<file path="config.mk">
export PLATFORM = ihp-sg13g2
export DESIGN_NAME = dmem_port_arbiter
export DESIGN_NICKNAME = d
export VERILOG_FILES = /design/src/rtl/dmem_port_arbiter.sv
export SDC_FILE = /design/constraint.sdc
export NUM_CORES = 1
export LEC_CHECK = 0
export ABC_AREA = 1
export BUFFER_PORTS_ARGS = -buffer_cell sg13g2_buf_4
export CORE_MARGIN = 30
export CORE_UTILIZATION = 39
export CTS_CLUSTER_DIAMETER = 40
export DETAILED_ROUTE_END_ITERATION = 8
export PLACE_DENSITY_LB_ADDON = 0.2
export SLEW_MARGIN = 20
export SYNTH_ARGS = -nofsm -noshare
export SYNTH_HDL_FRONTEND = slang
export SYNTH_SLANG_ARGS = --single-unit
</file>
<file path="constraint.sdc">
create_clock -name clock -period 1.1 [get_ports clock]
set_clock_uncertainty 0.15 [all_clocks]
set_input_delay 0.165 -clock clock [delete_from_list [all_inputs] [get_ports clock]]
set_output_delay 0.165 -clock clock [all_outputs]
set_load 0.01 [all_outputs]
</file>
<file path="src/rtl/dmem_port_arbiter.sv">
// Data-memory port arbiter: shares one fixed-latency memory port between the
// load buffer and ROB-head committed stores. Returns load data toward the CDB
// and drops squashed speculative loads.

`ifndef XLEN
`define XLEN 32
`endif
`ifndef ROB_TAG_LEN
`define ROB_TAG_LEN 6
`endif

module dmem_port_arbiter #(
    parameter int unsigned MEM_LATENCY  = 2,
    parameter int unsigned STARVE_LIMIT = 4
) (
    input  logic                    clock,
    input  logic                    reset,
    input  logic                    ld_req,
    input  logic [`XLEN-1:0]        ld_addr,
    input  logic [`ROB_TAG_LEN-1:0] ld_tag,
    input  logic                    ld_spec,
    output logic                    ld_grant,
    input  logic                    st_req,
    input  logic [`XLEN-1:0]        st_addr,
    input  logic [`XLEN-1:0]        st_data,
    input  logic [1:0]              st_size,
    output logic                    st_grant,
    input  logic                    kill,
    input  logic                    resolve,
    output logic [1:0]              mem_command,
    output logic [`XLEN-1:0]        mem_addr,
    output logic [`XLEN-1:0]        mem_wdata,
    output logic [1:0]              mem_size,
    input  logic [`XLEN-1:0]        mem_rdata,
    input  logic                    cdb_stall,
    output logic                    ld_done,
    output logic [`ROB_TAG_LEN-1:0] ld_done_tag,
    output logic [`XLEN-1:0]        ld_done_data,
    output logic                    busy
);

    localparam int unsigned LatW = $clog2(MEM_LATENCY + 1);
    localparam int unsigned StvW = $clog2(STARVE_LIMIT + 1);

    typedef enum logic [1:0] {StIdle, StLdWait, StStWait, StLdResp} state_e;

    state_e                  state_q, state_d;
    logic [LatW-1:0]         lat_cnt_q, lat_cnt_d;
    logic [StvW-1:0]         starve_cnt_q, starve_cnt_d;
    logic [`ROB_TAG_LEN-1:0] tag_q, tag_d;
    logic [`XLEN-1:0]        data_q, data_d;
    logic                    spec_q, spec_d;
    logic                    squash_q, squash_d;

    logic arb_open;
    logic ld_ok;
    logic starved;
    logic kill_held;
    logic lat_last;

    // Arbitration is blocked during reset so nothing is issued while it is asserted.
    assign arb_open  = (state_q == StIdle) && !reset;
    assign ld_ok     = ld_req && !(kill && ld_spec);
    assign starved   = (starve_cnt_q == StvW'(STARVE_LIMIT));
    assign kill_held = kill && spec_q;
    assign lat_last  = (lat_cnt_q == LatW'(1));
    assign busy      = (state_q != StIdle);

    // Grant decision: store first, unless the waiting load has been starved.
    always_comb begin
        st_grant = arb_open && st_req && !(ld_ok && starved);
        ld_grant = arb_open && ld_ok && !st_grant;
    end

    // Bus command is driven only in the grant (issue) cycle.
    always_comb begin
        mem_command = 2'd0;
        mem_addr    = '0;
        mem_wdata   = '0;
        mem_size    = 2'd0;
        if (st_grant) begin
            mem_command = 2'd2;
            mem_addr    = st_addr;
            mem_wdata   = st_data;
            mem_size    = st_size;
        end else if (ld_grant) begin
            mem_command = 2'd1;
            mem_addr    = ld_addr;
            mem_size    = 2'd2;
        end
    end

    // Load result toward the CDB; a kill of a speculative result suppresses it at once.
    always_comb begin
        ld_done      = (state_q == StLdResp) && !kill_held && !reset;
        ld_done_tag  = ld_done ? tag_q : '0;
        ld_done_data = ld_done ? data_q : '0;
    end

    // Next-state logic for the access FSM, held load and starvation counter.
    always_comb begin
        state_d      = state_q;
        lat_cnt_d    = lat_cnt_q;
        starve_cnt_d = starve_cnt_q;
        tag_d        = tag_q;
        data_d       = data_q;
        spec_d       = spec_q;
        squash_d     = squash_q;

        if (!ld_req || ld_grant) begin
            starve_cnt_d = '0;
        end else if (st_grant && !starved) begin
            starve_cnt_d = starve_cnt_q + StvW'(1);
        end

        unique case (state_q)
            StIdle: begin
                if (ld_grant) begin
                    state_d   = StLdWait;
                    tag_d     = ld_tag;
                    spec_d    = ld_spec && !resolve;
                    squash_d  = 1'b0;
                    lat_cnt_d = LatW'(MEM_LATENCY);
                end else if (st_grant) begin
                    state_d   = StStWait;
                    lat_cnt_d = LatW'(MEM_LATENCY);
                end
            end
            StLdWait: begin
                lat_cnt_d = lat_cnt_q - LatW'(1);
                if (kill_held) begin
                    squash_d = 1'b1;
                end else if (resolve) begin
                    spec_d = 1'b0;
                end
                // The bus access cannot be aborted; a squashed load just skips the response.
                if (lat_last) begin
                    if (squash_q || kill_held) begin
                        state_d = StIdle;
                    end else begin
                        data_d  = mem_rdata;
                        state_d = StLdResp;
                    end
                end
            end
            StStWait: begin
                lat_cnt_d = lat_cnt_q - LatW'(1);
                if (lat_last) begin
                    state_d = StIdle;
                end
            end
            StLdResp: begin
                if (kill_held) begin
                    state_d = StIdle;
                end else begin
                    if (resolve) begin
                        spec_d = 1'b0;
                    end
                    if (!cdb_stall) begin
                        state_d = StIdle;
                    end
                end
            end
            default: state_d = StIdle;
        endcase
    end

    // State registers with synchronous active-high reset.
    always_ff @(posedge clock) begin
        if (reset) begin
            state_q      <= StIdle;
            lat_cnt_q    <= '0;
            starve_cnt_q <= '0;
            tag_q        <= '0;
            data_q       <= '0;
            spec_q       <= 1'b0;
            squash_q     <= 1'b0;
        end else begin
            state_q      <= state_d;
            lat_cnt_q    <= lat_cnt_d;
            starve_cnt_q <= starve_cnt_d;
            tag_q        <= tag_d;
            data_q       <= data_d;
            spec_q       <= spec_d;
            squash_q     <= squash_d;
        end
    end

endmodule
</file>
==> results of run 1 <==
## cells by family (layout without fill, tap and decap cells)
| logic type | count (synthesis) | after routing | synth area share (%) |
|---|---|---|---|
| buf+inv | 114 | 497 | 15.1 |
| other cells | 1 | 47 | 0.132 |
| compound gates | 121 | 121 | 20.1 |
| flops | 47 | 47 | 42.0 |
| simple gates | 154 | 154 | 22.7 |
## worst min-delay path: cells and delay by family
kind | cells | cell delay [ns]
compound gates | 2 | 0.14
buf+inv | 1 | 0.06
## worst paths after layout
kind,cells after the start,startpoint,to,slack [ns]
setup reg to reg,12,state_q[0],state_q[0],-0.37
setup / recovery,10,state_q[0],mem_addr[31],-0.60
hold reg to reg,2,data_q[6],data_q[6],0.16
hold / removal,3,mem_rdata[26],data_q[26],0.01
## repair_timing
item,in CTS,in global routing
pin swaps,22,18
setup endpoints to repair,156,157
endpoints found under the hold margin,37,0
setup buffers,41,12
gates resized for setup,177,63
hold buffers,37,0
## area by class of cell
| cell class | instances | area [µm²] |
|---|---|---|
| multi-input combinational | 275 | 2790 |
| clock buffer | 15 | 174 |
| clock inverter | 1 | 5.44 |
| sequential | 47 | 2310 |
| tie | 47 | 341 |
| inverter | 85 | 499 |
| timing repair buffer | 396 | 6580 |
| fill | 331 | 1140 |
## where the power goes
part	total [mW]	switching [mW]	internal, mW
combinational	3.24	1.40	1.85
clock	0.789	0.423	0.366
sequential	2.63	0.0535	2.57
## cell usage in the layout (no fill, tap or decap), drive strengths merged, types with 4 or more instances in the layout
master	synthesis	final
a21oi	48	48
buf	29	374
dfrbpq	47	47
dlygate4sd3	0	37
inv	85	86
nand2	55	55
nand3	8	8
nor2	46	46
nor2b	37	37
nor3	4	4
o21ai	71	71
tiehi	1	47
## per-stage QoR
step / area, µm² / worst slack [ns] / std cells / power [mW]
after global placement: 9950 / -0.200 / 782 / 4.62
after global routing: 12700 / -0.680 / 866 / 6.92
after detailed placement: 9950 / -0.232 / 782 / 4.70
final: 12700 / -0.601 / 866 / 6.66
after CTS: 12400 / -0.470 / 870 / 6.36
after floorplan: 5890 / -0.0846 / 483 / 3.61
## routing by layer
metal	GRT usage, %	vias to the layer above	share of wire [%]
Metal1	-	2206	-
Metal2	31.3	2084	58
Metal3	14.7	210	36
Metal4	0.579	6	5.9
Metal5	0	-	0.14
## flip-flops by register name, indices dropped and copies added, names as in the netlist
register / flops
data_q: 32
spec_q: 1
lat_cnt_q: 2
squash_q: 1
tag_q: 6
state_q: 2
starve_cnt_q: 3
==> impl_results.md, run 1 <==
* Largest net degree at the start of global routing at 9
* Worst Slack Setup Final at -0.601 ns
* Routed vias/inst at 5.20
* Initial antenna violation count at 0
* Pins Over Slew Limit at 0
* Area Growth Syn to Fin at 131%
* Synth area leaders: dfrbpq_1, o21ai_1, inv_1
* Share of the synthesized area in the top cell type at 42.0%
* Gate Count Post-Synth at 437
* NumNets Final at 1005
* PD cells at 524 nW/µm²
* Leak at 266 nW
* Worst rel slew slack at 91.4%
* DR DRC count at 0
* TritonCTS clock tree: built
* Top-count cell post-synth: inv_1
* IO Pins at 254
* Clk Latency, worst-skew pair at 0.24 ns
* Most instantiated cells after synthesis: inv_1, o21ai_1, nand2_1
* Worst Hold Class: in2reg
* CP Class: reg2out
* WP buf/inv at 5
* # setup viols final at 156
* Sink Count at 47
* Max-cap violation count at 0
* Metal3 WL at 10200 µm
* Clk buf depth at 2
* Main synth FF type: dfrbpq_1
* Cell taking the most area after synthesis: dfrbpq_1
* Die Span X at 179 µm
* Startpoint types: flip-flop
* Synth warn at 1
* Worst slew pin tran at 0.217 ns
* ANT cells at 0
* Post-Route WL at 28000 µm
* Die area at 31900 µm²
* Netlist cell types at 25
* DR vias at 4506
* Final core utilization at 91.8%
* Initial core utilization at 39.7%
* RSZ-0062 raised after global routing: true
* Synth Cell Area at 5490 µm²
* Avg Synthesized Cell Area at 12.6 µm²
* WP data required at 0.78 ns
* Max-fanout violation count at 0
* Min Clock Period, post-route at 1.70 ns
* Core ar. at 13800 µm²
* H-tree depth at 3
* TNS Setup at -60.21 ns
* Post-detail-place hpwl at 19200 µm
* Routed Metal2 length at 16100 µm
* First-pass GRT wire length at 38200 µm
* Hold_ws at 0.0132 ns
* Violated checks: negative setup slack
* Clock slew at reported path FFs at 0.05 ns
* Synth Register Bits at 47
* # rows at 31
* Remaining global-route overflow at 0
* Final GP Congestion at 0.632
* DR WL/cell at 32.3 µm
* Routed Antenna Nets at 0
* Crit-path leading delay family: buffers and inverters
* DR iter-0 viols at 385
* Clk root buf: buf_4
* Worst vdd ir at 6.26 mV
* Worst-path maximum fanout at 8
* Port bufs at 253
* # Taps at 0
* Crit. End Element: output port
* CP arrival at 1.39 ns
* Gr usage total at 11.2%
* F_max at 588 MHz
* Vias in the first global route at 4513
* Part of the cycle the worst path needs at 155%
* Crit-path max cell delay at 0.20 ns
* Die height at 179 µm
* Worst-path cell chain: nor2_2, inv_2, nor2_2, nand3_1, buf_2, inv_8, buf_2, nand2_1, o21ai_1, buf_4
* Metal4 wire length at 1650 µm
* Num CTS Buffers at 9
* Final hold violations at 0
* Layout cell share with drive strength beyond 1 at 52.0%
* CP max stage cell: dfrbpq_2
* Status: finished, violations left
* First-pass iteration count of the detailed router at 5
* Sequential fraction of the synthesis area at 42.0%
Note: power is estimated with default switching activity, not from simulation.
==> run 2: changes to the inputs <==
ABC_AREA = not set   (was 1)
ABC_CLOCK_PERIOD_IN_PS = 1100   (was not set)
CORE_UTILIZATION = 40   (was 39)
==> impl_results.md, run 2 <==
* PD cells at 382 nW/µm² (-27%)
* Crit. End Element: output port
* Post-detail-place hpwl at 20700 µm (+7.9%)
* Final GP Congestion at 0.581 (-8.0%)
* # rows at 31 (unchanged)
* Clk Latency, worst-skew pair at 0.24 ns (about the same)
* Netlist cell types at 28 (+12%)
* Gr usage total at 10.2% (-0.95 points)
* Routed Metal2 length at 16900 µm (+5.1%)
* Remaining global-route overflow at 0 (unchanged)
* Avg Synthesized Cell Area at 13.2 µm² (+5.5%)
* Worst Setup SP: state_q[0]
* Worst rel slew slack at 89.4% (-1.9 points)
* Post-Route WL at 27900 µm (-0.42%)
* Min-delay src: resolve
* Min Clock Period, post-route at 1.54 ns (-0.166 ns)
* Worst Hold Class: in2reg
* Max-cap violation count at 0 (unchanged)
* Sw Ratio at 22.5% (-5.7 points)
* Clk root buf: buf_4
* Worst Slack Setup Final at -0.435 ns (+0.166 ns)
* Share of the synthesized area in the top cell type at 39.4% (-2.5 points)
* Routed Antenna Nets at 0 (unchanged)
* Largest regs: data_q: 32 flops, tag_q: 6 flops, starve_cnt_q: 3 flops
* Part of the cycle the worst path needs at 140% (-15 points)
* Cell taking the most area after synthesis: dfrbpq_1
* CP Class: reg2out
* Comb power frac at 33.1% (-16 points)
* Port bufs at 253 (unchanged)
* Area Growth Syn to Fin at 113%
* R2r setup slk at -0.13 ns (+0.24 ns)
* Final Instance Area at 12400 µm² (-2.1%)
* # setup viols final at 155 (-0.64%)
* Vias in the first global route at 4529 (+0.35%)
* Pins Over Slew Limit at 0 (unchanged)
* F_max at 651 MHz (+11%)
* Leading cell types in the layout, fill and taps excluded: buf_4, and2_1, buf_8
* # Taps at 0 (unchanged)
* DR iter-0 viols at 333 (-14%)
* Initial antenna violation count at 0 (unchanged)
* Gate Count Post-Synth at 441 (+0.92%)
* Worst-path maximum fanout at 8 (unchanged)
* Metal4 wire length at 1500 µm (-9.6%)
* Pre-CTS setup slack at -0.265 ns (-0.0330 ns)
* RSZ-0062 raised after global routing: true
* Clk buf depth at 2 (unchanged)
* IO Pins at 254 (unchanged)
* DR WL/cell at 32.7 µm (+0.98%)
* NumNets Final at 993 (-1.2%)
* ANT cells at 0 (unchanged)
* DR top layer: Metal5
* Reg-to-reg startpoint: state_q[1]
* Largest net degree at the start of global routing at 9 (unchanged)
* Area after DPL at 10300 µm² (+3.9%)
* Num CTS Buffers at 9 (unchanged)
* Die Span X at 181 µm (+1.2%)
* Sink Count at 47 (unchanged)
* Leak at 289 nW (+8.9%)
* Synth warn at 1 (unchanged)
* Max-fanout violation count at 0 (unchanged)
* Status: finished, violations left
* DR vias at 4689 (+4.1%)
* Fillers at 401 (+21%)
* Die height at 181 µm (+1.2%)
* Metal3 WL at 9450 µm (-7.3%)
* Most instantiated cells after synthesis: and2_1, nand2_1, a21oi_1
* WP data required at 0.78 ns (about the same)
* Max FFs per register at 32 (unchanged)
* First-pass GRT wire length at 36900 µm (-3.2%)
* Routed vias/inst at 5.49 (+5.5%)
* Worst vdd ir at 10.0 mV (+60%)
* Synth Register Bits at 47 (unchanged)
* Violated checks: negative setup slack
* Initial core utilization at 41.4% (+1.7 points)
* Layout cell share with drive strength beyond 1 at 48.4% (-3.6 points)
* Synth area leaders: dfrbpq_1, and2_1, nand2_1
* Startpoint types: flip-flop
* CP arrival at 1.22 ns (-0.17 ns)
* Final hold violations at 0 (unchanged)
* Net switching power at 1.07 mW (-43%)
* Worst slew pin tran at 0.266 ns (+0.0488 ns)
* Top-count cell post-synth: and2_1
* Main synth FF type: dfrbpq_1
* Most flops, register: data_q
* Pint at 3.69 mW (-23%)
* Sequential fraction of the synthesis area at 39.4% (-2.5 points)
* TritonCTS clock tree: built
* Synth Cell Area at 5840 µm² (+6.4%)
* First-pass iteration count of the detailed router at 4 (-1)
* Die area at 32700 µm² (+2.5%)
* Clock slew at reported path FFs at 0.05 ns (about the same)
* Core ar. at 14100 µm² (+2.0%)
* Commonest non-fill, non-tap cell in the layout: buf_4
* Clk pwr share at 16.5% (+4.7 points)
* Seq pwr share at 50.4% (+11 points)
* DR DRC count at 0 (unchanged)
* H-tree depth at 3 (unchanged)
## run 2: cell types whose count changed after synthesis, sizes merged, moves of 4 or more
| cell | change |
|---|---|
| nor3 | -4 |
| nor2b | -31 |
| and2 | +74 |
| inv | -48 |
| nor2 | -41 |
| o21ai | -27 |
| nand2 | +16 |
| buf | +11 |
| and3 | +4 |
| nand3 | +37 |
## run 2: metrics by stage
step / std cells / hold WS, ns / power (mW) / setup TNS [ns] / utilization (%)
final: 854 / 0.0395 / 4.75 / -45.46 / 88.1
after global routing: 854 / 0.0249 / 4.92 / -55.34 / 88.1
after CTS: 850 / 0.0305 / 4.58 / -40.72 / 83.0
after detailed placement: 791 / 0.138 / 3.62 / -24.07 / 73.2
after global placement: 791 / 0.134 / 3.58 / -19.73 / 73.2
after floorplan: 487 / 0.121 / 2.98 / -10.74 / -
## run 2: logic make-up after synthesis
family                 after synthesis  share of synthesized area [%]
other                                1                          0.124
AO/OA/AOI/OAI                      100                           15.9
XOR/XNOR                             2                          0.497
AND/OR/NAND/NOR                    214                           31.6
buffers and inverters               77                           12.5
flip-flops                          47                           39.4
## run 2: final timing paths
kind                                endpoint  depth (start not counted)
worst max-delay path            mem_wdata[9]                          7
worst min-delay path                  spec_q                          4
worst max register to register    data_q[17]                          8
worst min register to register    data_q[27]                          2
## run 2: power by group through the flow
stage                     clock network (mW)  registers (mW)  logic [mW]
after global routing                   0.860            2.39        1.66
after floorplan                            0            2.42       0.556
after detailed placement                   0            2.42        1.19
after CTS                              0.778            2.39        1.41
final                                  0.783            2.40        1.58
after global placement                     0            2.42        1.16
## run 2: layout make-up
type                            instances  area [µm²]  area share [%]
Timing Repair Buffer                  391        6270            50.4
Multi-Input combinational cell        316        3130            25.2
Sequential cell                        47        2310            18.5
Tie cell                               47         341            2.74
Inverter                               37         203            1.63
Clock buffer                           15         174            1.40
Clock inverter                          1        5.44          0.0438
## run 2: per-layer routing
| metal | GRT usage (%) | vias to the layer above |
|---|---|---|
| Metal5 | 0 | - |
| Metal1 | - | 2240 |
| Metal4 | 0.346 | 4 |
| Metal3 | 12.6 | 205 |
| Metal2 | 30.0 | 2240 |
## run 2: what timing repair did
action | CTS | global route
hold buffers | 38 | 0
gates resized for setup | 83 | 91
hold endpoints to repair | 38 | 0
cloned | 0 | 0
setup endpoints to repair | 153 | 157
setup buffers | 11 | 9
pin swaps | 8 | 21
## run 2: worst max-delay path: stages (launching register included)
cell and delay [ns]:
dfrbpq_2 0.21, nor2_2 0.10, and2_2 0.15, and2_2 0.12, buf_8 0.10, buf_8 0.09
and2_1 0.11, buf_4 0.11
==> run 3: changes to the inputs <==
--- a/constraint.sdc
+++ b/constraint.sdc
@@ -4,2 +4,2 @@
 set_output_delay 0.165 -clock clock [all_outputs]
-set_load 0.01 [all_outputs]
+set_load 0.02 [all_outputs]
==> impl_results.md, run 3 (same netlist as run 2, synthesis figures left out) <==
* Status: finished, violations left
* Violated checks: negative setup slack
* Port bufs at 253 (unchanged)
* Part of the cycle the worst path needs at 146% (+6.4 points)
* Tot Pwr at 5.05 mW (+6.2%)
* Hold path endpoint: spec_q
* Reg-to-reg startpoint: state_q[0]
* Max FFs per register at 32 (unchanged)
* Die height at 181 µm (unchanged)
* DR iter-0 viols at 452 (+36%)
* Reg2reg end: data_q[3]
* Max-cap violation count at 0 (unchanged)
* ANT cells at 0 (unchanged)
* Clk Latency, worst-skew pair at 0.23 ns (about the same)
* Clk buf depth at 2 (unchanged)
* # setup viols final at 156 (+0.65%)
* IO Pins at 254 (unchanged)
* Final hold violations at 0 (unchanged)
* Max-fanout violation count at 0 (unchanged)
* TritonCTS clock tree: built
* # rows at 31 (unchanged)
* Gr usage total at 11.6% (+1.4 points)
* Fillers at 312 (-22%)
* # Taps at 0 (unchanged)
* Pins Over Slew Limit at 0 (unchanged)
* Hold_ws at 0.0328 ns (-0.00673 ns)
* Initial core utilization at 41.4% (unchanged)
* Leading cell types in the layout, fill and taps excluded: buf_4, buf_8, and2_2
* CP Class: reg2out
* Initial antenna violation count at 0 (unchanged)
* Commonest non-fill, non-tap cell in the layout: buf_4
* Num CTS Buffers at 9 (unchanged)
* Min-delay src: ld_spec
* First-pass GRT wire length at 41400 µm (+12%)
* WHS Path Cells at 4 (unchanged)
* Startpoint types: flip-flop
* R2r setup slk at -0.34 ns (-0.21 ns)
* Min Clock Period, post-route at 1.61 ns (+0.0707 ns)
* Final cell count without fillers at 873 (+2.2%)
* DR vias at 5117 (+9.1%)
* H-tree depth at 3 (unchanged)
* Layout cell share with drive strength beyond 1 at 52.0% (+3.6 points)
* TNS Setup at -50.81 ns (-5.36 ns)
* PD cells at 385 nW/µm² (+0.63%)
* Vias in the first global route at 4829 (+6.6%)
* Post-Route WL at 33100 µm (+19%)
* Worst rel slew slack at 88.2% (-1.2 points)
* Die area at 32700 µm² (unchanged)
* Most flops, register: data_q
* DR DRC count at 0 (unchanged)
* Sw Ratio at 24.7% (+2.2 points)
* Routed Antenna Nets at 0 (unchanged)
* Post-detail-place hpwl at 20000 µm (-3.2%)
* R2R cell count at 9 (+1)
* F_max at 623 MHz (-4.4%)
* Clk pwr share at 16.0% (-0.5 points)
* WP data required at 0.78 ns (about the same)
* Largest net degree at the start of global routing at 9 (unchanged)
* Cell count after placement at 787 (-0.51%)
* Die Span X at 181 µm (unchanged)
* Leak at 278 nW (-3.9%)
* RSZ-0062 raised after global routing: true
* Worst vdd ir at 16.5 mV (+65%)
* Final core utilization at 92.9% (+4.8 points)
* Largest regs: data_q: 32 flops, tag_q: 6 flops, starve_cnt_q: 3 flops
* Pint at 3.80 mW (+3.1%)
* Seq pwr share at 47.4% (-3.0 points)
* Remaining global-route overflow at 0 (unchanged)
* First-pass iteration count of the detailed router at 4 (unchanged)
* DR WL/cell at 37.9 µm (+16%)
* Comb power frac at 36.6% (+3.5 points)
* Clk root buf: buf_4
* Area Growth Syn to Fin at 125%
* Worst Hold Class: in2reg
* Worst Slack Setup Final at -0.506 ns (-0.0707 ns)
* Net switching power at 1.25 mW (+17%)
* Worst slew pin tran at 0.297 ns (+0.0310 ns)
* Crit. End Element: output port
* Final GP Congestion at 0.655 (+13%)
* Routed vias/inst at 5.86 (+6.8%)
* NumNets Final at 1012 (+1.9%)
* Clock slew at reported path FFs at 0.05 ns (about the same)
* Core ar. at 14100 µm² (unchanged)
* Sink Count at 47 (unchanged)
* Worst-path maximum fanout at 8 (unchanged)
* CP arrival at 1.29 ns (+0.07 ns)
## run 3: cell types whose count changed in the layout (fill, tap and decap cells not counted), sizes merged
cell / delta
buf: +18
dlygate4sd3: +1
## run 3: power by group through the flow
stage,sequential [mW],combinational (mW),clock [mW]
final,2.39,1.85,0.807
after global routing,2.39,1.93,0.881
after CTS,2.39,1.62,0.785
after detailed placement,2.42,1.27,0
after global placement,2.42,1.24,0
after floorplan,2.42,0.665,0
## run 3: what timing repair did
action	in CTS	in global routing
hold endpoints to repair	38	1
endpoints found under the setup margin	155	157
pin swaps	27	27
setup buffers	18	18
gates resized for setup	163	58
hold buffers	38	1
## run 3: metal layers
metal	GRT usage [%]	up-vias	wire length (µm)
Metal5	0	-	43
Metal2	29.8	2534	16900
Metal3	17.5	305	13700
Metal1	-	2276	-
Metal4	0.413	2	2440
## run 3: worst max-delay path, cell delays in order (launching register included)
cell and delay [ns]:
dfrbpq_2 0.20, nor2_2 0.09, and2_2 0.14, buf_8 0.09
buf_4 0.12, nand3_1 0.15, o21ai_1 0.11, buf_4 0.16
## run 3: worst max-delay path by stage
stage	slack, ns	depth (start not counted)	end	start
floorplan	-0.26	7	mem_addr[10]	state_q[0]
global placement	-0.24	9	mem_wdata[10]	ld_req
detailed placement	-0.32	9	mem_addr[23]	st_req
CTS	-0.40	8	mem_wdata[24]	starve_cnt_q[2]
global route	-0.56	7	mem_addr[11]	state_q[0]
finish	-0.51	7	mem_addr[11]	state_q[0]
## run 3: layout make-up
class                   count  area (µm²)  area share (%)
clock buffers              15         174            1.33
multi-input cells         316        3160            24.1
tie cells                  47         341            2.60
inverters                  37         209            1.59
repair buffers            410        6920            52.8
flip-flops and latches     47        2310            17.6
clock inverters             1        5.44          0.0415
## run 3: through the flow
step           cell area [µm²]  worst slack, ns
4_1_cts                  12600           -0.399
3_5_place_dp             10400           -0.321
2_1_floorplan             6530           -0.262
3_3_place_gp             10400           -0.245
5_1_grt                  13100           -0.565
6_report                 13100           -0.506
